`src/rtl/toggle_monitor_pkg.sv`:
```
// Shared definitions for the toggle monitor: debounce FSM encoding and
// default parameter values.
package toggle_monitor_pkg;

    typedef enum logic [1:0] {
        ST_STABLE_LO = 2'd0,
        ST_WAIT_HI   = 2'd1,
        ST_STABLE_HI = 2'd2,
        ST_WAIT_LO   = 2'd3
    } state_t;

    localparam int DEF_STABLE_CYCLES = 4;
    localparam int DEF_CNT_W         = 8;

endpackage

```
`src/rtl/sat_counter.sv`:
```
// Saturating event counter with a sticky overflow flag; holds at all-ones
// and raises ovf on any further increment until rst or clr.
module sat_counter #(
    parameter int W = 8
) (
    input  logic         clk,
    input  logic         rst,
    input  logic         clr,
    input  logic         inc,
    output logic [W-1:0] count,
    output logic         ovf
);

    // NOTE: sequential state uses non-blocking assignments so every register
    // samples pre-edge values, independent of process ordering.
    always_ff @(posedge clk) begin
        if (rst || clr) begin
            count <= '0;
            ovf   <= 1'b0;
        end else if (inc) begin
            if (count == {W{1'b1}}) begin
                ovf <= 1'b1;
            end else begin
                count <= count + 1'b1;
            end
        end
    end

endmodule

```
`src/rtl/toggle_monitor.sv`:
```
// Debounces a single-bit input, emits one-cycle rise/fall pulses on accepted
// transitions and keeps saturating transition counts with a sticky overflow.
module toggle_monitor
    import toggle_monitor_pkg::*;
#(
    parameter int STABLE_CYCLES = DEF_STABLE_CYCLES,
    parameter int CNT_W         = DEF_CNT_W
) (
    input  logic             clk,
    input  logic             rst,
    input  logic             sig_in,
    input  logic             clear,
    output logic             sig_stable,
    output logic             rise_pulse,
    output logic             fall_pulse,
    output logic [CNT_W-1:0] rise_count,
    output logic [CNT_W-1:0] fall_count,
    output logic             overflow
);

    localparam logic [7:0] DBC_LAST = 8'(STABLE_CYCLES - 1);

    logic       s_q;
    state_t     state, state_nx;
    logic [7:0] dbc, dbc_nx;
    logic       rise_acc, fall_acc;
    logic       rise_ovf, fall_ovf;

    always_ff @(posedge clk) begin
        if (rst) begin
            s_q        <= 1'b0;
            state      <= ST_STABLE_LO;
            dbc        <= 8'd0;
            rise_pulse <= 1'b0;
            fall_pulse <= 1'b0;
        end else begin
            s_q        <= sig_in;
            state      <= state_nx;
            dbc        <= dbc_nx;
            rise_pulse <= rise_acc;
            fall_pulse <= fall_acc;
        end
    end

    // NOTE: every output of this block gets a default first, so no path can
    // leave a signal unassigned and infer a latch.
    always_comb begin
        state_nx = state;
        dbc_nx   = dbc;
        rise_acc = 1'b0;
        fall_acc = 1'b0;
        unique case (state)
            ST_STABLE_LO: begin
                if (s_q) begin
                    state_nx = ST_WAIT_HI;
                    dbc_nx   = 8'd1;
                end
            end
            ST_WAIT_HI: begin
                if (!s_q) begin
                    state_nx = ST_STABLE_LO;
                end else if (dbc == DBC_LAST) begin
                    state_nx = ST_STABLE_HI;
                    rise_acc = 1'b1;
                end else begin
                    dbc_nx = dbc + 8'd1;
                end
            end
            ST_STABLE_HI: begin
                if (!s_q) begin
                    state_nx = ST_WAIT_LO;
                    dbc_nx   = 8'd1;
                end
            end
            ST_WAIT_LO: begin
                if (s_q) begin
                    state_nx = ST_STABLE_HI;
                end else if (dbc == DBC_LAST) begin
                    state_nx = ST_STABLE_LO;
                    fall_acc = 1'b1;
                end else begin
                    dbc_nx = dbc + 8'd1;
                end
            end
            default: state_nx = ST_STABLE_LO;
        endcase
    end

    assign sig_stable = (state == ST_STABLE_HI) || (state == ST_WAIT_LO);

    // Counters take the combinational accept so the new count lands with the pulse.
    sat_counter #(.W(CNT_W)) u_rise_cnt (
        .clk   (clk),
        .rst   (rst),
        .clr   (clear),
        .inc   (rise_acc),
        .count (rise_count),
        .ovf   (rise_ovf)
    );

    sat_counter #(.W(CNT_W)) u_fall_cnt (
        .clk   (clk),
        .rst   (rst),
        .clr   (clear),
        .inc   (fall_acc),
        .count (fall_count),
        .ovf   (fall_ovf)
    );

    assign overflow = rise_ovf | fall_ovf;

endmodule
```
`config.mk`:
```
export PLATFORM = ihp-sg13g2
export DESIGN_NAME = toggle_monitor
export DESIGN_NICKNAME = d
export VERILOG_FILES = /design/src/rtl/toggle_monitor_pkg.sv /design/src/rtl/sat_counter.sv /design/src/rtl/toggle_monitor.sv
export SDC_FILE = /design/constraint.sdc
export NUM_CORES = 1
export LEC_CHECK = 0
export BUFFER_PORTS_ARGS = -buffer_cell sg13g2_buf_2
export CELL_PAD_IN_SITES_DETAIL_PLACEMENT = 1
export CELL_PAD_IN_SITES_GLOBAL_PLACEMENT = 2
export CORE_MARGIN = 20
export CORE_UTILIZATION = 41
export CTS_CLUSTER_SIZE = 8
export DETAILED_ROUTE_END_ITERATION = 16
export HOLD_SLACK_MARGIN = 0.12
export PLACE_DENSITY = 0.95
export SLEW_MARGIN = 20
export SYNTH_ARGS = -nofsm -noshare
export SYNTH_HDL_FRONTEND = slang
export SYNTH_HIERARCHICAL = 1
export SYNTH_SLANG_ARGS = --single-unit
export TNS_END_PERCENT = 5
```
`constraint.sdc`:
```
create_clock -name clk -period 3 [get_ports clk]
set_input_delay 0.9 -clock clk [delete_from_list [all_inputs] [get_ports clk]]
set_output_delay 0.9 -clock clk [all_outputs]
set_load 0.02 [all_outputs]
```
`ihp-sg13g2_excerpts/config.mk`:
```
# Some lines of ihp-sg13g2/config.mk
# The design's config.mk overrides what is set with ?=.
export DONT_USE_CELLS += \
sg13g2_lgcp_1 \
sg13g2_sighold \
sg13g2_slgcp_1 \
sg13g2_dfrbp_2
export MIN_ROUTING_LAYER    ?= Metal2
export MAX_ROUTING_LAYER    ?= Metal5
```
`ihp-sg13g2_excerpts/tech.lef`:
```
# Some lines of ihp-sg13g2/lef/sg13g2_tech.lef
LAYER Metal2
  TYPE ROUTING ;
  DIRECTION VERTICAL ;
  PITCH 0.48 ;
  WIDTH 0.20 ;
END Metal2
LAYER Metal3
  TYPE ROUTING ;
  DIRECTION HORIZONTAL ;
  PITCH 0.42 ;
  WIDTH 0.20 ;
END Metal3
LAYER Metal4
  TYPE ROUTING ;
  DIRECTION VERTICAL ;
  PITCH 0.48 ;
  WIDTH 0.20 ;
END Metal4
LAYER Metal5
  TYPE ROUTING ;
  DIRECTION HORIZONTAL ;
  PITCH 0.42 ;
  WIDTH 0.20 ;
END Metal5
# Some lines of ihp-sg13g2/lef/sg13g2_stdcell.lef
SITE CoreSite
  CLASS CORE ;
  SIZE 0.48 BY 3.78 ;
END CoreSite
```
`ihp-sg13g2_excerpts/setRC.tcl`:
```
# Some lines of ihp-sg13g2/setRC.tcl
# Resistance in kohm and capacitance in pF, per um of wire. Final timing uses extracted values instead.
set_layer_rc -layer Metal2 -resistance 2.53519E-03 -capacitance 1.69121E-04
set_layer_rc -layer Metal3 -resistance 1.54329E-03 -capacitance 1.82832E-04
set_layer_rc -layer Metal4 -resistance 6.31424E-04 -capacitance 1.66454E-04
set_layer_rc -layer Metal5 -resistance 6.84051E-04 -capacitance 8.57431E-05
set_wire_rc -signal -resistance 2.07259E-03 -capacitance 1.73072E-04
set_wire_rc -clock -resistance 2.48603E-03 -capacitance 1.44812E-04
```
`ihp-sg13g2_excerpts/cells.lib`:
```
/* Excerpt of the cell library that the flow read, with its values unchanged. It holds, for a
   selection of cell families, the type with the most instances after synthesis of run 1. Some cells
   of the worst setup path after layout of run 1 are included. Delay tables are given for some arcs
   of that path, cut to the rows and columns near its slews and loads. Other cells, attributes and
   tables are omitted. */
/* ihp-sg13g2/lib/sg13g2_stdcell_typ_1p20V_25C.lib */
library (sg13g2_stdcell_typ_1p20V_25C) {
  delay_model : table_lookup;
  capacitive_load_unit (1,pf);
  leakage_power_unit : "1pW";
  time_unit : "1ns";
  voltage_unit : "1V";
  nom_temperature : 25;
  nom_voltage : 1.2;
  operating_conditions (sg13g2_stdcell_typ_1p20V_25C) {
    process : 1;
    temperature : 25;
    voltage : 1.2;
  }
  lu_table_template (TIMING_DELAY_7x7ds1) {
    variable_1 : input_net_transition;
    variable_2 : total_output_net_capacitance;
  }
  cell (sg13g2_a21oi_1) {
    area : 9.072;
    cell_leakage_power : 114.477;
    pin (Y) {
      direction : "output";
      function : "!((A1*A2)+B1)";
    }
    pin (A1) {
      direction : "input";
      capacitance : 0.00301392;
      rise_capacitance : 0.00298592;
      fall_capacitance : 0.00304192;
    }
    pin (A2) {
      direction : "input";
      capacitance : 0.00304949;
      rise_capacitance : 0.00309582;
      fall_capacitance : 0.00300316;
    }
    pin (B1) {
      direction : "input";
      capacitance : 0.00287829;
      rise_capacitance : 0.0029488;
      fall_capacitance : 0.00280779;
    }
  }
  cell (sg13g2_buf_1) {
    area : 7.2576;
    pin (X) {
      direction : "output";
      function : "A";
      timing () {
        related_pin : "A";
        timing_sense : positive_unate;
        timing_type : combinational;
        cell_rise (TIMING_DELAY_7x7ds1) {
          index_1 ("0.0186, 0.0966");
          index_2 ("0.0234, 0.039");
          values ( \
            "0.115315, 0.158891", \
            "0.149228, 0.192875" \
          );
        }
      }
    }
    pin (A) {
      direction : "input";
      capacitance : 0.00226339;
      rise_capacitance : 0.00229273;
      fall_capacitance : 0.00223405;
    }
  }
  cell (sg13g2_dfrbpq_1) {
    area : 48.9888;
    cell_leakage_power : 510.516;
    pin (Q) {
      direction : "output";
      function : "IQ";
      timing () {
        related_pin : "CLK";
        timing_sense : non_unate;
        timing_type : rising_edge;
        cell_fall (TIMING_DELAY_7x7ds1) {
          index_1 ("0.0186, 0.0966");
          index_2 ("0.001, 0.0234, 0.039");
          values ( \
            "0.154285, 0.209118, 0.243731", \
            "0.191894, 0.246853, 0.281603" \
          );
        }
      }
    }
    pin (CLK) {
      direction : "input";
      capacitance : 0.00276968;
      rise_capacitance : 0.00296935;
      fall_capacitance : 0.00253673;
    }
    pin (D) {
      direction : "input";
      capacitance : 0.00141962;
      rise_capacitance : 0.00140953;
      fall_capacitance : 0.00142972;
    }
    pin (RESET_B) {
      direction : "input";
      capacitance : 0.00508666;
      rise_capacitance : 0.00509659;
      fall_capacitance : 0.00507838;
    }
    ff (IQ,IQN) {
      clear : "RESET_B'";
      clocked_on : "CLK";
      next_state : "D";
    }
  }
  cell (sg13g2_nand4_1) {
    area : 10.8864;
    pin (Y) {
      direction : "output";
      function : "!(A*B*C*D)";
      timing () {
        related_pin : "C";
        timing_sense : negative_unate;
        timing_type : combinational;
        cell_fall (TIMING_DELAY_7x7ds1) {
          index_1 ("0.0966, 0.174, 0.3294");
          index_2 ("0.001, 0.0234, 0.039");
          values ( \
            "0.10484, 0.287102, 0.410026", \
            "0.122763, 0.31317, 0.436788", \
            "0.149237, 0.359991, 0.487556" \
          );
        }
      }
    }
    pin (A) {
      direction : "input";
      capacitance : 0.00287103;
      rise_capacitance : 0.00290247;
      fall_capacitance : 0.00283958;
    }
    pin (B) {
      direction : "input";
      capacitance : 0.00301034;
      rise_capacitance : 0.00310698;
      fall_capacitance : 0.00291369;
    }
    pin (C) {
      direction : "input";
      capacitance : 0.00302907;
      rise_capacitance : 0.00313842;
      fall_capacitance : 0.00291972;
    }
    pin (D) {
      direction : "input";
      capacitance : 0.00299934;
      rise_capacitance : 0.00312127;
      fall_capacitance : 0.00287742;
    }
  }
  cell (sg13g2_nor2_1) {
    area : 7.2576;
    cell_leakage_power : 82.9235;
    pin (Y) {
      direction : "output";
      function : "!(A+B)";
    }
    pin (A) {
      direction : "input";
      capacitance : 0.00304068;
      rise_capacitance : 0.00301218;
      fall_capacitance : 0.00306918;
    }
    pin (B) {
      direction : "input";
      capacitance : 0.00291906;
      rise_capacitance : 0.00299277;
      fall_capacitance : 0.00284534;
    }
  }
  cell (sg13g2_nor4_2) {
    area : 21.7728;
    pin (Y) {
      direction : "output";
      function : "!(A+B+C+D)";
      timing () {
        related_pin : "B";
        timing_sense : negative_unate;
        timing_type : combinational;
        cell_rise (TIMING_DELAY_7x7ds1) {
          index_1 ("0.0186, 0.0966");
          index_2 ("0.001, 0.0468");
          values ( \
            "0.106402, 0.381209", \
            "0.131772, 0.407908" \
          );
        }
      }
    }
    pin (A) {
      direction : "input";
      capacitance : 0.00575888;
      rise_capacitance : 0.00569235;
      fall_capacitance : 0.0058254;
    }
    pin (B) {
      direction : "input";
      capacitance : 0.00571716;
      rise_capacitance : 0.00569981;
      fall_capacitance : 0.0057345;
    }
    pin (C) {
      direction : "input";
      capacitance : 0.00567206;
      rise_capacitance : 0.00570015;
      fall_capacitance : 0.00564397;
    }
    pin (D) {
      direction : "input";
      capacitance : 0.00553397;
      rise_capacitance : 0.00571868;
      fall_capacitance : 0.00534926;
    }
  }
}
```
# == Word-level counts from Yosys, hierarchy flattened ==
# Index checks and enable logic that the tools add are counted.
# classes
bitwise_logic,3
reduce_logical,9
addsub,3
muxes,18
n_eq_ne,12
# ops
operator,n
$mux 8,5
$pmux 8 s4,1
$add 8x1->8 const B,3
$eq 8x8->1 const B,2
$mux 2,6
$eq 8x2->1 const B,1
$ne 2x2->1 const B,4
$pmux 2 s4,1
$reduce_and 2->1,4
$reduce_and 4->1,2
$ne 3x3->1 const B,2
$mux 1,5
$eq 2x2->1 const B,2
$eq 2x1->1 const B,1
$logic_not 2->1,1
$logic_or 1x1->1,2
$not 1->1,2
$or 1x1->1,1
# word_totals
reg_bits,31
out_inout_bits,20
input_bits,4
wordCells,54

# == Depth between registers and ports, before layout ==
# Gate-level depths: netlist of run 1.
# depth
word_depth,5
ltp_mapped,7
mapped_depth_nobuf,6

# == Cells and area by module ==
# The synthesis of run 1 kept the hierarchy.
# modules_own_cells
module,seq_area_each_um2,area_per_inst_um2,instances,cells_per_inst
sat_counter,440.9,860.0,2,51
toggle_monitor,636.9,1148.5,1,66

# == Least setup slack after synthesis of run 1 ==
# No wires, ideal clock.
# synth_path
path_type,input to register
from,input rst
to,register u_fall_cnt.count[3]
setup_ps,130
t_arrival_ps,1202
t_required_ps,2870
path_buffers,1
stages,3
setup_slack_ps,1668
path_cell_list,or2_1 > buf_1 > nor3_1
# synth_via
elab_chain_len,1
# synth_rtl
element,line_no,rtl
start: declaration,toggle_monitor.sv:10,"input logic rst,"
$logic_or 1x1->1,sat_counter.sv:17,if (rst || clr) begin
end signal: assignment,sat_counter.sv:24,count <= count + 1'b1;
end: declaration,sat_counter.sv:10,"output logic [W-1:0] count,"
# Every way passes these cells.
# A chain may end at the register's enable or synchronous reset.

# == Worst setup path after layout of run 1 ==
# layout_path
from,register dbc[2]
to,register u_fall_cnt.count[3]
# layout_via
elab_chain_len,5
# layout_rtl
element,line_no,rtl
start: declaration,toggle_monitor.sv:25,"logic [7:0] dbc, dbc_nx;"
start signal: assignment,toggle_monitor.sv:39,dbc <= dbc_nx;
$eq 8x2->1,toggle_monitor.sv:78,end else if (dbc == DBC_LAST) begin
$mux 1,toggle_monitor.sv:78,
$mux 1,toggle_monitor.sv:76,if (s_q) begin
$mux 1,toggle_monitor.sv:52,unique case (state)
net fall_acc,toggle_monitor.sv:26,"logic rise_acc, fall_acc;"
$reduce_and 2->1 (no line),n/a,
# The timed path passes the listed nets, and every way through them passes these cells.

# == The excerpt's cells in the synthesized netlist of run 1 ==
# synth_cells_by_type
cell,n,total_area_um2
dfrbpq_1,31,1518.7
a21oi_1,17,154.2
nor2_1,16,116.1
nand4_1,2,21.8
buf_1,2,14.5
nor4_2,1,21.8
other types (20),99,1021.5
total,168,2868.6

# == Slew, load and delay along the final worst setup path of run 1 ==
# Extracted parasitics: loads include the wires, and delays are computed at the effective capacitance, not at the whole load.
# layout_path_start
path_type,register to register
launch_clock_arrival_ns,0.2175
# layout_arcs
cell,arc,edges,input_wire_delay_ns,input_transition_ns,fanout,output_load_pF,cell_delay_ns,out_arrival_ns
dfrbpq_1,CLK -> Q,rise -> fall,0.0000,0.0358,3,0.0169,0.2013,0.4188
nor4_2,B -> Y,fall -> rise,0.0002,0.0597,2,0.0090,0.1680,0.5870
nand4_1,C -> Y,rise -> fall,0.0001,0.1383,5,0.0224,0.2923,0.8794
nor2_1,A -> Y,fall -> rise,0.0003,0.2732,4,0.0170,0.2123,1.0920
and3_1,C -> X,rise -> rise,0.0002,0.1823,3,0.0132,0.1965,1.2887
buf_1,A -> X,rise -> rise,0.0001,0.0708,8,0.0355,0.1715,1.4604
a21oi_1,A2 -> Y,rise -> fall,0.0002,0.1502,1,0.0050,0.1057,1.5663
nor3_1,C -> Y,fall -> rise,0.0000,0.0671,1,0.0063,0.1190,1.6854
# layout_path_end
t_arrival_ns,1.6854
t_required_ns,3.0774
setup_slack_ns,1.3920

==> Implementation_results.wiki, run 1 <==
{| class="wikitable"
! Metric !! Value
|-
| Antenna violations before repair || 0
|-
| Drt drc || 0
|-
| Via count of the first global-routing pass || 1405
|-
| Clock latency at the later pin of the worst-skew pair || 220 ps
|-
| Sequential area share after synthesis || 52.94%
|-
| Type of the worst min-delay path || reg -> reg
|-
| Count of vias placed by the detailed router || 1321
|-
| Fin crit share || 53.60%
|-
| Main combinational cell family by area after synthesis || simple AND/OR/NAND/NOR gates
|-
| Data arrival, critical path || 1690 ps
|-
| Synth Cell Area || 2869 um^2
|-
| Final Power || 0.7893 mW
|-
| TritonCTS clock tree || built
|-
| Resized cells post-CTS || 0
|-
| Row cnt || 21
|-
| Kind of start point of the critical path || flip-flop
|-
| Run status || completed
|-
| Setup Skew || 3.352 ps
|-
| Floorplan die area || roughly 15000 um^2
|-
| DP HPWL || 4037 um
|-
| Count of warnings emitted by yosys || 5
|-
| Clock slew seen by the registers of the worst setup and hold paths || around 40 ps
|-
| Sort of element at the end of the critical path || flip-flop
|-
| Avg Synthesized Cell Area || 17.07 um^2
|-
| CP Max Fanout || 8
|-
| Minimum setup slack in the final design || 1392 ps
|-
| XOR/XNOR share of the synthesized area || 3.036%
|-
| Slew at the pin closest to its max-slew limit || 328.7 ps
|-
| Vias per cell || 5.769
|-
| Total leakage power || 186.0 nW
|-
| Buffers and inverters on the worst path || 1
|-
| Post CTS Setup Buffer Count || 0
|-
| DR WL/cell || 22.95 um
|-
| Initial core utilization || 43.52%
|-
| Overflow after GRT || 0
|-
| Sum of negative setup slack || 0 ps
|-
| Hold Crit Depth || 2
|-
| Share of cells above drive strength 1 || 17.03%
|-
| I/O pin total || 24
|-
| Unique masters post-synth || 26
|-
| Number of failing setup endpoints in the final timing report || 0
|-
| Synthesis-stage register bit count || 31
|-
| Max incr delay on CP || 290 ps
|-
| Antenna cell count || 0
|-
| 1st-pass router iterations || 5
|-
| Number of instances in the synthesized netlist || 168
|-
| Critical Path RT || 3080 ps
|-
| Inserted tap cell count || 0
|-
| Drt initial violations || 66
|-
| Clock Sink Count || 31
|-
| Count of pins over their slew limit || 0
|-
| Number of antenna-violating nets in the routed design || 0
|-
| Number of buffers added by the clock tree synthesis step || 9
|-
| Family of cells with the greatest summed delay on the critical path || simple AND/OR/NAND/NOR gates
|-
| Series of cell instances along the critical path || nor4_2 -> nand4_1 -> nor2_1 -> and3_1 -> buf_1 -> a21oi_1 -> nor3_1
|-
| Final Routed Wirelength || 5255 um
|-
| Post-synthesis mux area share || 0.6325%
|-
| Worst slack after detailed placement || 1350 ps
|-
| Largest net degree at the start of global routing || 9
|-
| Max-fanout violation count || 0
|-
| Die height || around 120 um
|-
| Count of buffers from port buffering || 23
|-
| Final hold vios || 0
|-
| Pwr/cell area || 233.3 nW/um^2
|-
| Placer's final routability congestion estimate || just over 0.5
|-
| Horizontal die dimension || 123.6 um
|-
| Final critical-path required period || 1608 ps
|-
| Number of fill cells in the layout || 477
|-
| Number of cells on the worst reg-to-reg path || 7
|-
| Number of nets in the layout || 234
|-
| Post-synthesis compound-gate area fraction || roughly 8.4%
|-
| Basic-gate share of the synthesized area counting and, or, nand and nor cells || 29.98%
|-
| Highest-delay cell along the critical path || sg13g2_nand4_1
|-
| Post-synthesis to final-layout area growth || 17.96%
|-
| Critical path depth || 7
|-
| Peak ir drop on the vdd network || 1208 uV
|-
| Peak Freq || 621.9 MHz
|-
| Total GRT Usage || under 10%
|-
| Area of the placeable core || 6592 um^2
|-
| Max-cap violation count || 0
|-
| CP Class || reg -> reg
|-
| CTS Buffer Depth || 2
|-
| Root buffer cell || sg13g2_buf_4
|-
| H-tree level count || 3
|-
| Max-slew headroom at the worst pin || 86.89%
|-
| Setup repair after global routing missed its margin || false
|-
| Global-route wire length before repair || just under 9000 um
|-
| Number of buffers inserted for hold repair after clock tree synthesis || 0
|}
[layout make-up]
type	count	area, um^2	share of cell area [%]
Inverter	11	59.88	1.769
Timing Repair Buffer	27	237.7	7.024
Clock inverter	1	5.443	0.1609
Sequential cell	31	1519	44.88
Clock buffer	9	130.6	3.861
Tie cell	31	225.0	6.649
Multi-Input combinational cell	119	1207	35.66
[power by group]
| part | total (mW) | switching, mW | internal, mW |
|---|---|---|---|
| Combinational | 0.0165 | 0.0121 | 0.00435 |
| Clock | 0.210 | 0.0995 | 0.110 |
| Sequential | 0.563 | 0.00178 | 0.561 |
| Total | 0.789 | 0.113 | 0.676 |
[state kept, by name, indices dropped and copies added (netlist names)]
name / flops
dbc: 8
u_fall_cnt/count: 8
u_rise_cnt/count: 8
state: 2
fall_pulse: 1
rise_pulse: 1
s_q: 1
u_fall_cnt/ovf: 1
u_rise_cnt/ovf: 1
[path summary, 6_finish.rpt]
kind                                     start             endpoint  slack, ps
worst max-delay path                    dbc[2]  u_fall_cnt/count[3]       1390
worst min-delay path            u_fall_cnt/ovf       u_fall_cnt/ovf        300
worst max register to register          dbc[2]  u_fall_cnt/count[3]       1390
worst min register to register  u_fall_cnt/ovf       u_fall_cnt/ovf        300
[synth_stat cells, drive strengths merged]
cell    instances  area share, %
nor2           16            4.0
o21ai           5            1.6
nor3           16            5.6
xnor2           6            3.0
mux2            1           0.63
and4            6            3.2
dfrbpq         31             53
nor4            5            2.3
and2            8            2.5
or2             3           0.95
tiehi           3           0.76
nor2b           3           0.95
a21oi          19            6.4
and3            9            4.0
nand2b          2           0.63
a21o            1           0.44
buf             4            2.2
nand3          13            4.1
nand2           4            1.0
inv            11            2.1
nand4           2           0.76
[cell usage in the layout, fill, tap and decap left out, drive strengths merged, types with 5 or more instances in the layout]
cell type,synthesis,layout
dfrbpq,31,31
o21ai,5,5
buf,4,36
tiehi,3,31
and3,9,9
a21oi,19,19
and4,6,6
nor3,16,16
inv,11,12
nor2,16,16
xnor2,6,6
nor4,5,5
and2,8,8
nand3,13,13
[per-layer routing]
metal	routed length (um)	vias up	GRT usage [%]
Metal5	13	-	0
Metal4	100	2	0
Metal3	2172	23	7.306
Metal2	2968	590	13.80
Metal1	-	706	-
[cell families (layout without fill, tap and decap cells)]
group                     after synthesis  count (layout)
and+or+nand+nor                        87              87
other                                   3              31
buffers and inverters                  15              48
xor gates and xnor gates                6               6
DFF                                    31              31
muxes                                   1               1
AOI/OAI and AO/OA                      25              25
[tightest hold or removal path: stages (launching register included)]
cell and delay [ps]:
sg13g2_dfrbpq_1 180, sg13g2_inv_1 30, sg13g2_a21oi_1 50
[metrics by stage]
step / std cells / cell area [um^2] / hold WS (ps) / utilization, %
6_report: 229 / 3384 / 298.1 / 51.33
5_1_grt: 229 / 3384 / 320.5 / 51.33
4_1_cts: 229 / 3384 / 299.3 / 51.33
3_5_place_dp: 219 / 3248 / 284.1 / 49.27
3_3_place_gp: 219 / 3248 / 281.3 / 49.27
2_1_floorplan: 196 / 3072 / 267.6 / -
Power figures use the tool's default switching activity.
==> run 2: changes to the inputs <==
--- a/config.mk
+++ b/config.mk
@@ -5,15 +5,16 @@
 export SDC_FILE = /design/constraint.sdc
 export NUM_CORES = 1
 export LEC_CHECK = 0
+export ABC_AREA = 1
 export BUFFER_PORTS_ARGS = -buffer_cell sg13g2_buf_2
 export CELL_PAD_IN_SITES_DETAIL_PLACEMENT = 1
 export CELL_PAD_IN_SITES_GLOBAL_PLACEMENT = 2
 export CORE_MARGIN = 20
-export CORE_UTILIZATION = 41
+export CORE_UTILIZATION = 33
 export CTS_CLUSTER_SIZE = 8
 export DETAILED_ROUTE_END_ITERATION = 16
 export HOLD_SLACK_MARGIN = 0.12
-export PLACE_DENSITY = 0.95
+export PLACE_DENSITY = 0.87
 export SLEW_MARGIN = 20
 export SYNTH_ARGS = -nofsm -noshare
 export SYNTH_HDL_FRONTEND = slang
==> constraint.sdc (replaced) <==
create_clock -name clk -period 1.4 [get_ports clk]
set_input_delay 0.42 -clock clk [delete_from_list [all_inputs] [get_ports clk]]
set_output_delay 0.42 -clock clk [all_outputs]
set_load 0.02 [all_outputs]
==> Implementation_results.wiki, run 2 <==
{| class="wikitable"
! Metric !! Value
|-
| Run status || completed
|-
| Final Routed Wirelength || 5369 um (+2.2%)
|-
| Count of buffers from port buffering || 23 (unchanged)
|-
| Internal power || 1.447 mW (+110%)
|-
| Total leakage power || 299.4 nW (+61%)
|-
| Area of the placeable core || 8535 um^2 (+29%)
|-
| Critical Path RT || 1520 ps (-1560 ps)
|-
| Biggest regs || dbc: 8 flops, u_fall_cnt/count: 8 flops, u_rise_cnt/count: 8 flops
|-
| Global-route wire length before repair || 8784 um (+1.4%)
|-
| Buffers and inverters on the worst path || 2 (+1)
|-
| TritonCTS clock tree || built
|-
| Synth top area cells || sg13g2_dfrbpq_1 (51%), sg13g2_nand2_1 (8.8%), sg13g2_nor2_1 (5.9%)
|-
| Top library cells by usage in the layout, fill and taps aside || sg13g2_nand2_1 (36), sg13g2_dfrbpq_1 (31), sg13g2_tiehi (31)
|-
| Resized cells post-CTS || 0 (unchanged)
|-
| Pwr/cell area || 482.6 nW/um^2 (+110%)
|-
| Number of fill cells in the layout || 629 (+32%)
|-
| CP Max Fanout || 8 (unchanged)
|-
| Post-synthesis compound-gate area fraction || 6.131% (-2.3 points)
|-
| Initial core utilization || 34.67% (-8.8 points)
|-
| Most frequent cell after synthesis || sg13g2_nand2_1
|-
| Clock slew seen by the registers of the worst setup and hold paths || 40 ps (about the same)
|-
| Via count of the first global-routing pass || 1459 (+3.8%)
|-
| Fin crit share || 90.62% (+37 points)
|-
| CTS Buffer Depth || 2 (unchanged)
|-
| Post-synthesis to final-layout area growth || 18.82%
|-
| Inserted tap cell count || 0 (unchanged)
|-
| Max-slew headroom at the worst pin || 85.16% (-1.7 points)
|-
| Number of failing setup endpoints in the final timing report || 0 (unchanged)
|-
| Number of buffers added by the clock tree synthesis step || 9 (unchanged)
|-
| 1st-pass router iterations || 4 (-1)
|-
| DR WL/cell || 20.41 um (-11%)
|-
| Sequential area share after synthesis || 51.32% (-1.6 points)
|-
| DP HPWL || 4225 um (+4.7%)
|-
| Drt initial violations || 86 (+30%)
|-
| Number of buffers inserted for hold repair after clock tree synthesis || 0 (unchanged)
|-
| Unique masters post-synth || 25 (-3.8%)
|-
| Floorplan die area || 18140 um^2 (+19%)
|-
| Synthesis-stage register bit count || 31 (unchanged)
|-
| Peak Freq || 788.2 MHz (+27%)
|-
| Cell taking the most area after synthesis || sg13g2_dfrbpq_1
|-
| CP Class || reg -> reg
|-
| Peak ir drop on the vdd network || 6011 uV (+400%)
|-
| Layout Utilization || 41.20% (-10 points)
|-
| Count of warnings emitted by yosys || 5 (unchanged)
|-
| Root buffer cell || sg13g2_buf_4
|-
| H-tree level count || 3 (unchanged)
|-
| Series of cell instances along the critical path || inv_2 -> nor2_2 -> nand2_1 -> nor2_2 -> nand2b_2 -> nor3_1 -> buf_2 -> nand3_1 -> nor2_1 -> nor2_1
|-
| Post-synthesis mux area share || 0% (-0.63 points)
|-
| Antenna cell count || 0 (unchanged)
|-
| Final design instance area without fill || 3516 um^2 (+3.9%)
|-
| Data arrival, critical path || 1380 ps (-310 ps)
|-
| Largest net degree at the start of global routing || 9 (unchanged)
|-
| Family of cells with the greatest summed delay on the critical path || simple AND/OR/NAND/NOR gates
|-
| Clk pwr share || 26.9% (+0.3 points)
|-
| Total GRT Usage || 4.508% (-0.56 points)
|-
| Most frequent cells after synthesis || sg13g2_nand2_1 (36), sg13g2_dfrbpq_1 (31), sg13g2_nor2_1 (24), sg13g2_inv_1 (20)
|-
| Sort of element at the end of the critical path || flip-flop
|-
| Row cnt || 24 (+14%)
|-
| I/O pin total || 24 (unchanged)
|-
| XOR/XNOR share of the synthesized area || 3.433% (+0.40 points)
|-
| Clock latency at the later pin of the worst-skew pair || 230 ps (about the same)
|-
| Die height || 134.7 um (+8.9%)
|-
| Setup Skew || 5.322 ps (+1.970 ps)
|-
| Drt drc || 0 (unchanged)
|-
| Max-fanout violation count || 0 (unchanged)
|-
| Count of pins over their slew limit || 0 (unchanged)
|-
| Net switching power of the design || 0.2501 mW (+120%)
|-
| Final hold vios || 0 (unchanged)
|-
| Horizontal die dimension || 134.7 um (+8.9%)
|-
| Count of vias placed by the detailed router || 1356 (+2.6%)
|-
| Placer's final routability congestion estimate || 0.4773 (-5.7%)
|-
| Setup repair after global routing missed its margin || false
|-
| Number of instances in the synthesized netlist || 202 (+20%)
|-
| Max incr delay on CP || 220 ps (-70 ps)
|-
| Most frequent standard cell in the layout excluding fill and tap cells || sg13g2_nand2_1
|-
| Number of instances in the placed design || 253 (+16%)
|-
| Most frequently used flop master after synthesis || sg13g2_dfrbpq_1
|-
| Post CTS Setup Buffer Count || 0 (unchanged)
|-
| Final critical-path required period || 1269 ps (-339.4 ps)
|-
| Slew at the pin closest to its max-slew limit || 372.2 ps (+43.51 ps)
|-
| Share of cells above drive strength 1 || 18.63% (+1.6 points)
|-
| Switching part of the total power || 14.73% (+0.37 points)
|-
| Avg Synthesized Cell Area || 14.65 um^2 (-14%)
|-
| Kind of start point of the critical path || flip-flop
|-
| Antenna violations before repair || 0 (unchanged)
|-
| Clock Sink Count || 31 (unchanged)
|-
| Highest-delay cell along the critical path || sg13g2_dfrbpq_1
|-
| Yosys top cell area share || 51.32% (-1.6 points)
|-
| Max-cap violation count || 0 (unchanged)
|-
| Synth Cell Area || 2959 um^2 (+3.2%)
|-
| Sequential share of power || 71.0% (-0.3 points)
|-
| Type of the worst min-delay path || reg -> reg
|-
| Combinational group share of total power || 2.1% (about the same)
|-
| Fin cells || 263 (+15%)
|-
| Basic-gate share of the synthesized area counting and, or, nand and nor cells || 33.48% (+3.5 points)
|-
| Number of antenna-violating nets in the routed design || 0 (unchanged)
|-
| Final Power || 1.697 mW (+120%)
|-
| Cell area reported after detailed placement || 3380 um^2 (+4.1%)
|-
| Main combinational cell family by area after synthesis || simple AND/OR/NAND/NOR gates
|-
| Number of nets in the layout || 268 (+15%)
|-
| Sum of negative setup slack || 0 ps (unchanged)
|-
| Vias per cell || 5.156 (-11%)
|-
| Overflow after GRT || 0 (unchanged)
|}
[run 2: changes by cell type in the layout (fill, tap and decap cells not counted), moves of 4 or more]
| cell | change |
|---|---|
| sg13g2_and3_1 | -8 |
| sg13g2_nand2_1 | +32 |
| sg13g2_nor2_1 | +8 |
| sg13g2_and2_1 | -6 |
| sg13g2_nor2_2 | +5 |
| sg13g2_nor3_1 | -5 |
| sg13g2_nand3_1 | +4 |
| sg13g2_nor2b_1 | +6 |
| sg13g2_nor4_1 | -4 |
| sg13g2_inv_1 | +9 |
| sg13g2_buf_1 | -4 |
| sg13g2_and4_1 | -4 |
[run 2: area by class of cell]
class / instances / area (um^2) / area share (%)
Clock buffer: 9 / 130.6 / 3.715
Timing Repair Buffer: 25 / 232.2 / 6.605
Sequential cell: 31 / 1519 / 43.19
Inverter: 23 / 130.6 / 3.715
Clock inverter: 1 / 5.443 / 0.1548
Multi-Input combinational cell: 143 / 1274 / 36.22
Tie cell: 31 / 225.0 / 6.398
[run 2: kinds of logic (layout without fill, tap and decap cells)]
kind of cell,after synthesis,after routing
compound gates,20,20
xor+xnor,7,7
buf+inv,25,58
flops,31,31
other cells,3,31
simple gates,116,116
[run 2: path summary, 6_finish.rpt]
path / startpoint / end / slack, ps / depth (start not counted)
setup / recovery: state[0] / u_fall_cnt/count[6] / 130 / 10
hold reg to reg: u_fall_cnt/ovf / u_fall_cnt/ovf / 300 / 2
hold / removal: u_fall_cnt/ovf / u_fall_cnt/ovf / 300 / 2
setup reg to reg: state[0] / u_fall_cnt/count[6] / 130 / 10
[run 2: per-layer routing]
layer	track usage, %	wire [um]	vias up
Metal1	-	-	762
Metal2	11.68	3156	588
Metal3	6.943	2199	6
Metal4	0	13	0
Metal5	0	0	-
[run 2: power groups by stage]
| stage | registers, mW | logic, mW | clock network [mW] |
|---|---|---|---|
| final | 1.21 | 0.0348 | 0.457 |
| after global routing | 1.20 | 0.0404 | 0.511 |
| after CTS | 1.20 | 0.0338 | 0.478 |
| after detailed placement | 1.22 | 0.0337 | 0 |
| after global placement | 1.22 | 0.0342 | 0 |
| after floorplan | 1.22 | 0.0237 | 0 |
[run 2: worst min-delay path, delay by kind of cell, from the launching register on]
family | cells | cell delay [ps]
AO/OA/AOI/OAI | 1 | 50
flip-flops | 1 | 170
buffers and inverters | 1 | 30
[run 2: metrics by stage]
stage	worst slack, ps	hold WS (ps)
final	131.3	297.6
after global routing	9.993	312.0
after CTS	117.0	301.2
after detailed placement	122.3	290.7
after global placement	157.8	287.4
after floorplan	224.6	271.0
==> run 3: changes to the inputs <==
--- a/config.mk
+++ b/config.mk
@@ -11,13 +11,12 @@
 export CELL_PAD_IN_SITES_GLOBAL_PLACEMENT = 2
 export CORE_MARGIN = 20
 export CORE_UTILIZATION = 33
-export CTS_CLUSTER_SIZE = 8
+export CTS_CLUSTER_SIZE = 7
 export DETAILED_ROUTE_END_ITERATION = 16
 export HOLD_SLACK_MARGIN = 0.12
-export PLACE_DENSITY = 0.87
+export PLACE_DENSITY = 0.86
 export SLEW_MARGIN = 20
 export SYNTH_ARGS = -nofsm -noshare
 export SYNTH_HDL_FRONTEND = slang
-export SYNTH_HIERARCHICAL = 1
 export SYNTH_SLANG_ARGS = --single-unit
 export TNS_END_PERCENT = 5
==> Implementation_results.wiki, run 3 <==
{| class="wikitable"
! Metric !! Value
|-
| Run status || completed
|-
| Sum of negative setup slack || 0 ps (unchanged)
|-
| Drt drc || 0 (unchanged)
|-
| TritonCTS clock tree || built
|-
| Floorplan die area || 17640 um^2 (-2.8%)
|-
| H-tree level count || 3 (unchanged)
|-
| Total leakage power || 278.7 nW (-6.9%)
|-
| Sequential share of power || 71.1% (about the same)
|-
| Clock latency at the later pin of the worst-skew pair || 220 ps (about the same)
|-
| Placer's final routability congestion estimate || 0.4894 (+2.5%)
|-
| Fin crit share || 85.56% (-5.1 points)
|-
| Metal3 Routed Length || 2121 um (-3.5%)
|-
| Antenna cell count || 0 (unchanged)
|-
| Peak Freq || 834.8 MHz (+5.9%)
|-
| Slew at the pin closest to its max-slew limit || 191.3 ps (-180.9 ps)
|-
| Kind of start point of the critical path || flip-flop
|-
| Overflow after GRT || 0 (unchanged)
|-
| Most frequent cell after synthesis || sg13g2_dfrbpq_1
|-
| Combinational group share of total power || 2.6% (+0.5 points)
|-
| Antenna violations before repair || 0 (unchanged)
|-
| Most frequent cells after synthesis || sg13g2_dfrbpq_1 (31), sg13g2_a21oi_1 (25), sg13g2_nor2_1 (23), sg13g2_nand2_1 (22), sg13g2_inv_1 (14)
|-
| Synth Cell Area || 2843 um^2 (-3.9%)
|-
| Initial core utilization || 35.30% (+0.63 points)
|-
| Vias per cell || 5.032 (-2.4%)
|-
| Number of buffers inserted for hold repair after clock tree synthesis || 0 (unchanged)
|-
| Avg Synthesized Cell Area || 15.62 um^2 (+6.6%)
|-
| Via count of the first global-routing pass || 1426 (-2.3%)
|-
| Peak ir drop on the vdd network || 2370 uV (-61%)
|-
| Final Routed Wirelength || 5004 um (-6.8%)
|-
| Count of pins over their slew limit || 0 (unchanged)
|-
| 1st-pass router iterations || 4 (unchanged)
|-
| DR WL/cell || 19.94 um (-2.3%)
|-
| Setup repair after global routing missed its margin || false
|-
| Data arrival, critical path || 1300 ps (-80 ps)
|-
| Hold_ws || 306.2 ps (+8.573 ps)
|-
| Count of buffers from port buffering || 23 (unchanged)
|-
| Clock slew seen by the registers of the worst setup and hold paths || 40 ps (about the same)
|-
| Number of buffers added by the clock tree synthesis step || 9 (unchanged)
|-
| Max-cap violation count || 0 (unchanged)
|-
| Max-slew headroom at the worst pin || 92.37% (+7.2 points)
|-
| Sort of element at the end of the critical path || flip-flop
|-
| Inserted tap cell count || 0 (unchanged)
|-
| Number of nets in the layout || 256 (-4.5%)
|-
| DP HPWL || 3943 um (-6.7%)
|-
| Final critical-path required period || 1198 ps (-70.86 ps)
|-
| Global-route wire length before repair || 8402 um (-4.3%)
|-
| Internal power || 1.451 mW (+0.31%)
|-
| Unique masters post-synth || 26 (+4.0%)
|-
| Setup Skew || 5.536 ps (+0.2149 ps)
|-
| Clk pwr share || 26.4% (-0.5 points)
|-
| Cell area reported after detailed placement || 3306 um^2 (-2.2%)
|-
| Share of cells above drive strength 1 || 19.52% (+0.89 points)
|-
| Top library cells by usage in the layout, fill and taps aside || sg13g2_dfrbpq_1 (31), sg13g2_tiehi (31), sg13g2_a21oi_1 (25)
|-
| CTS Buffer Depth || 2 (unchanged)
|-
| Root buffer cell || sg13g2_buf_4
|-
| Count of warnings emitted by yosys || 1 (-4)
|-
| Total GRT Usage || 4.404% (-0.10 points)
|-
| Row cnt || 23 (-4.2%)
|-
| Largest net degree at the start of global routing || 9 (unchanged)
|-
| Post-synthesis to final-layout area growth || 21.06%
|-
| Die height || 132.8 um (-1.4%)
|-
| I/O pin total || 24 (unchanged)
|-
| CP Class || reg -> reg
|-
| Max-fanout violation count || 0 (unchanged)
|-
| Layout Utilization || 42.73% (+1.5 points)
|-
| Post CTS Setup Buffer Count || 0 (unchanged)
|-
| Type of the worst min-delay path || reg -> reg
|-
| Number of antenna-violating nets in the routed design || 0 (unchanged)
|-
| Yosys top cell area share || 53.41% (+2.1 points)
|-
| Synthesis-stage register bit count || 31 (unchanged)
|-
| Cell taking the most area after synthesis || sg13g2_dfrbpq_1
|-
| Net switching power of the design || 0.2438 mW (-2.5%)
|-
| Final hold vios || 0 (unchanged)
|-
| Count of vias placed by the detailed router || 1263 (-6.9%)
|-
| Switching part of the total power || 14.38% (-0.35 points)
|-
| CP Max Fanout || 7 (-1)
|-
| Resized cells post-CTS || 0 (unchanged)
|-
| Area of the placeable core || 8054 um^2 (-5.6%)
|-
| Number of instances in the synthesized netlist || 182 (-9.9%)
|-
| Final Power || 1.695 mW (-0.11%)
|-
| Clock Sink Count || 31 (unchanged)
|-
| Critical Path RT || 1500 ps (-20 ps)
|-
| Number of failing setup endpoints in the final timing report || 0 (unchanged)
|-
| Wire length on Metal4 || 26 um (+100%)
|-
| Pwr/cell area || 492.5 nW/um^2 (+2.1%)
|-
| Horizontal die dimension || 132.8 um (-1.4%)
|-
| Final design instance area without fill || 3442 um^2 (-2.1%)
|-
| Most frequently used flop master after synthesis || sg13g2_dfrbpq_1
|-
| Synth top area cells || sg13g2_dfrbpq_1 (53%), sg13g2_a21oi_1 (8.0%), sg13g2_nor2_1 (5.9%)
|-
| Biggest regs || dbc: 8 flops, u_fall_cnt.count: 8 flops, u_rise_cnt.count: 8 flops
|-
| Sequential area share after synthesis || 53.41% (+2.1 points)
|-
| Drt initial violations || 32 (-63%)
|-
| Metal2 layer wirelength in the final routing || 2855 um (-9.5%)
|}
==> run 3: power by group through the flow <==
stage	combinational, mW	sequential (mW)	clock, mW
after floorplan	0.0300	1.22	0
final	0.0439	1.20	0.447
after global routing	0.0516	1.20	0.506
after detailed placement	0.0435	1.22	0
after CTS	0.0435	1.20	0.470
after global placement	0.0438	1.22	0
==> run 3: metrics by stage <==
stage / worst slack (ps) / std cells
after floorplan: 282.2 / 212
after global placement: 219.5 / 241
after detailed placement: 175.0 / 241
after CTS: 158.1 / 251
after global routing: 42.31 / 251
final: 202.2 / 251
==> run 3: cell families (layout without fill, tap and decap cells) <==
logic type / count (synthesis) / count (layout) / share of synthesized area [%]
XOR/XNOR: 7 / 7 / 3.574
flip-flops: 31 / 31 / 53.41
AND/OR/NAND/NOR: 91 / 91 / 27.95
AO/OA/AOI/OAI: 31 / 31 / 9.954
other: 1 / 31 / 0.2553
buffers and inverters: 21 / 60 / 4.850
==> run 3: worst max-delay path, cell delays in order, from the launching register on <==
cell and delay, ps:
sg13g2_dfrbpq_1 230, sg13g2_nand3_1 120, sg13g2_nor2b_1 140, sg13g2_nand2_1 130, sg13g2_nor2b_2 100, sg13g2_nand2b_2 130, sg13g2_nand2_2 90, sg13g2_xor2_1 110
sg13g2_nor2_1 40
==> run 3: final timing paths <==
kind | startpoint | endpoint | slack, ps | cells after the start
hold reg to reg | u_rise_cnt.ovf | u_rise_cnt.ovf | 310 | 2
setup reg to reg | u_rise_cnt.count[1] | u_rise_cnt.count[0] | 200 | 8
hold / removal | u_rise_cnt.ovf | u_rise_cnt.ovf | 310 | 2
setup / recovery | u_rise_cnt.count[1] | u_rise_cnt.count[0] | 200 | 8
==> run 3: cell type report <==
cell class | instances | area, um^2
Clock inverter | 1 | 5.443
Multi-Input combinational cell | 129 | 1179
Timing Repair Buffer | 32 | 274.0
Fill cell | 588 | 4612
Inverter | 18 | 108.9
Sequential cell | 31 | 1519
Tie cell | 31 | 225.0
Clock buffer | 9 | 130.6
==> run 3: per-layer routing <==
metal   vias to the layer above  track usage, %  share of wire (%)
Metal1                      726               -                  -
Metal2                      529           11.71                 57
Metal3                        8           6.570                 42
Metal4                        0               0               0.52
Metal5                        -               0                  0
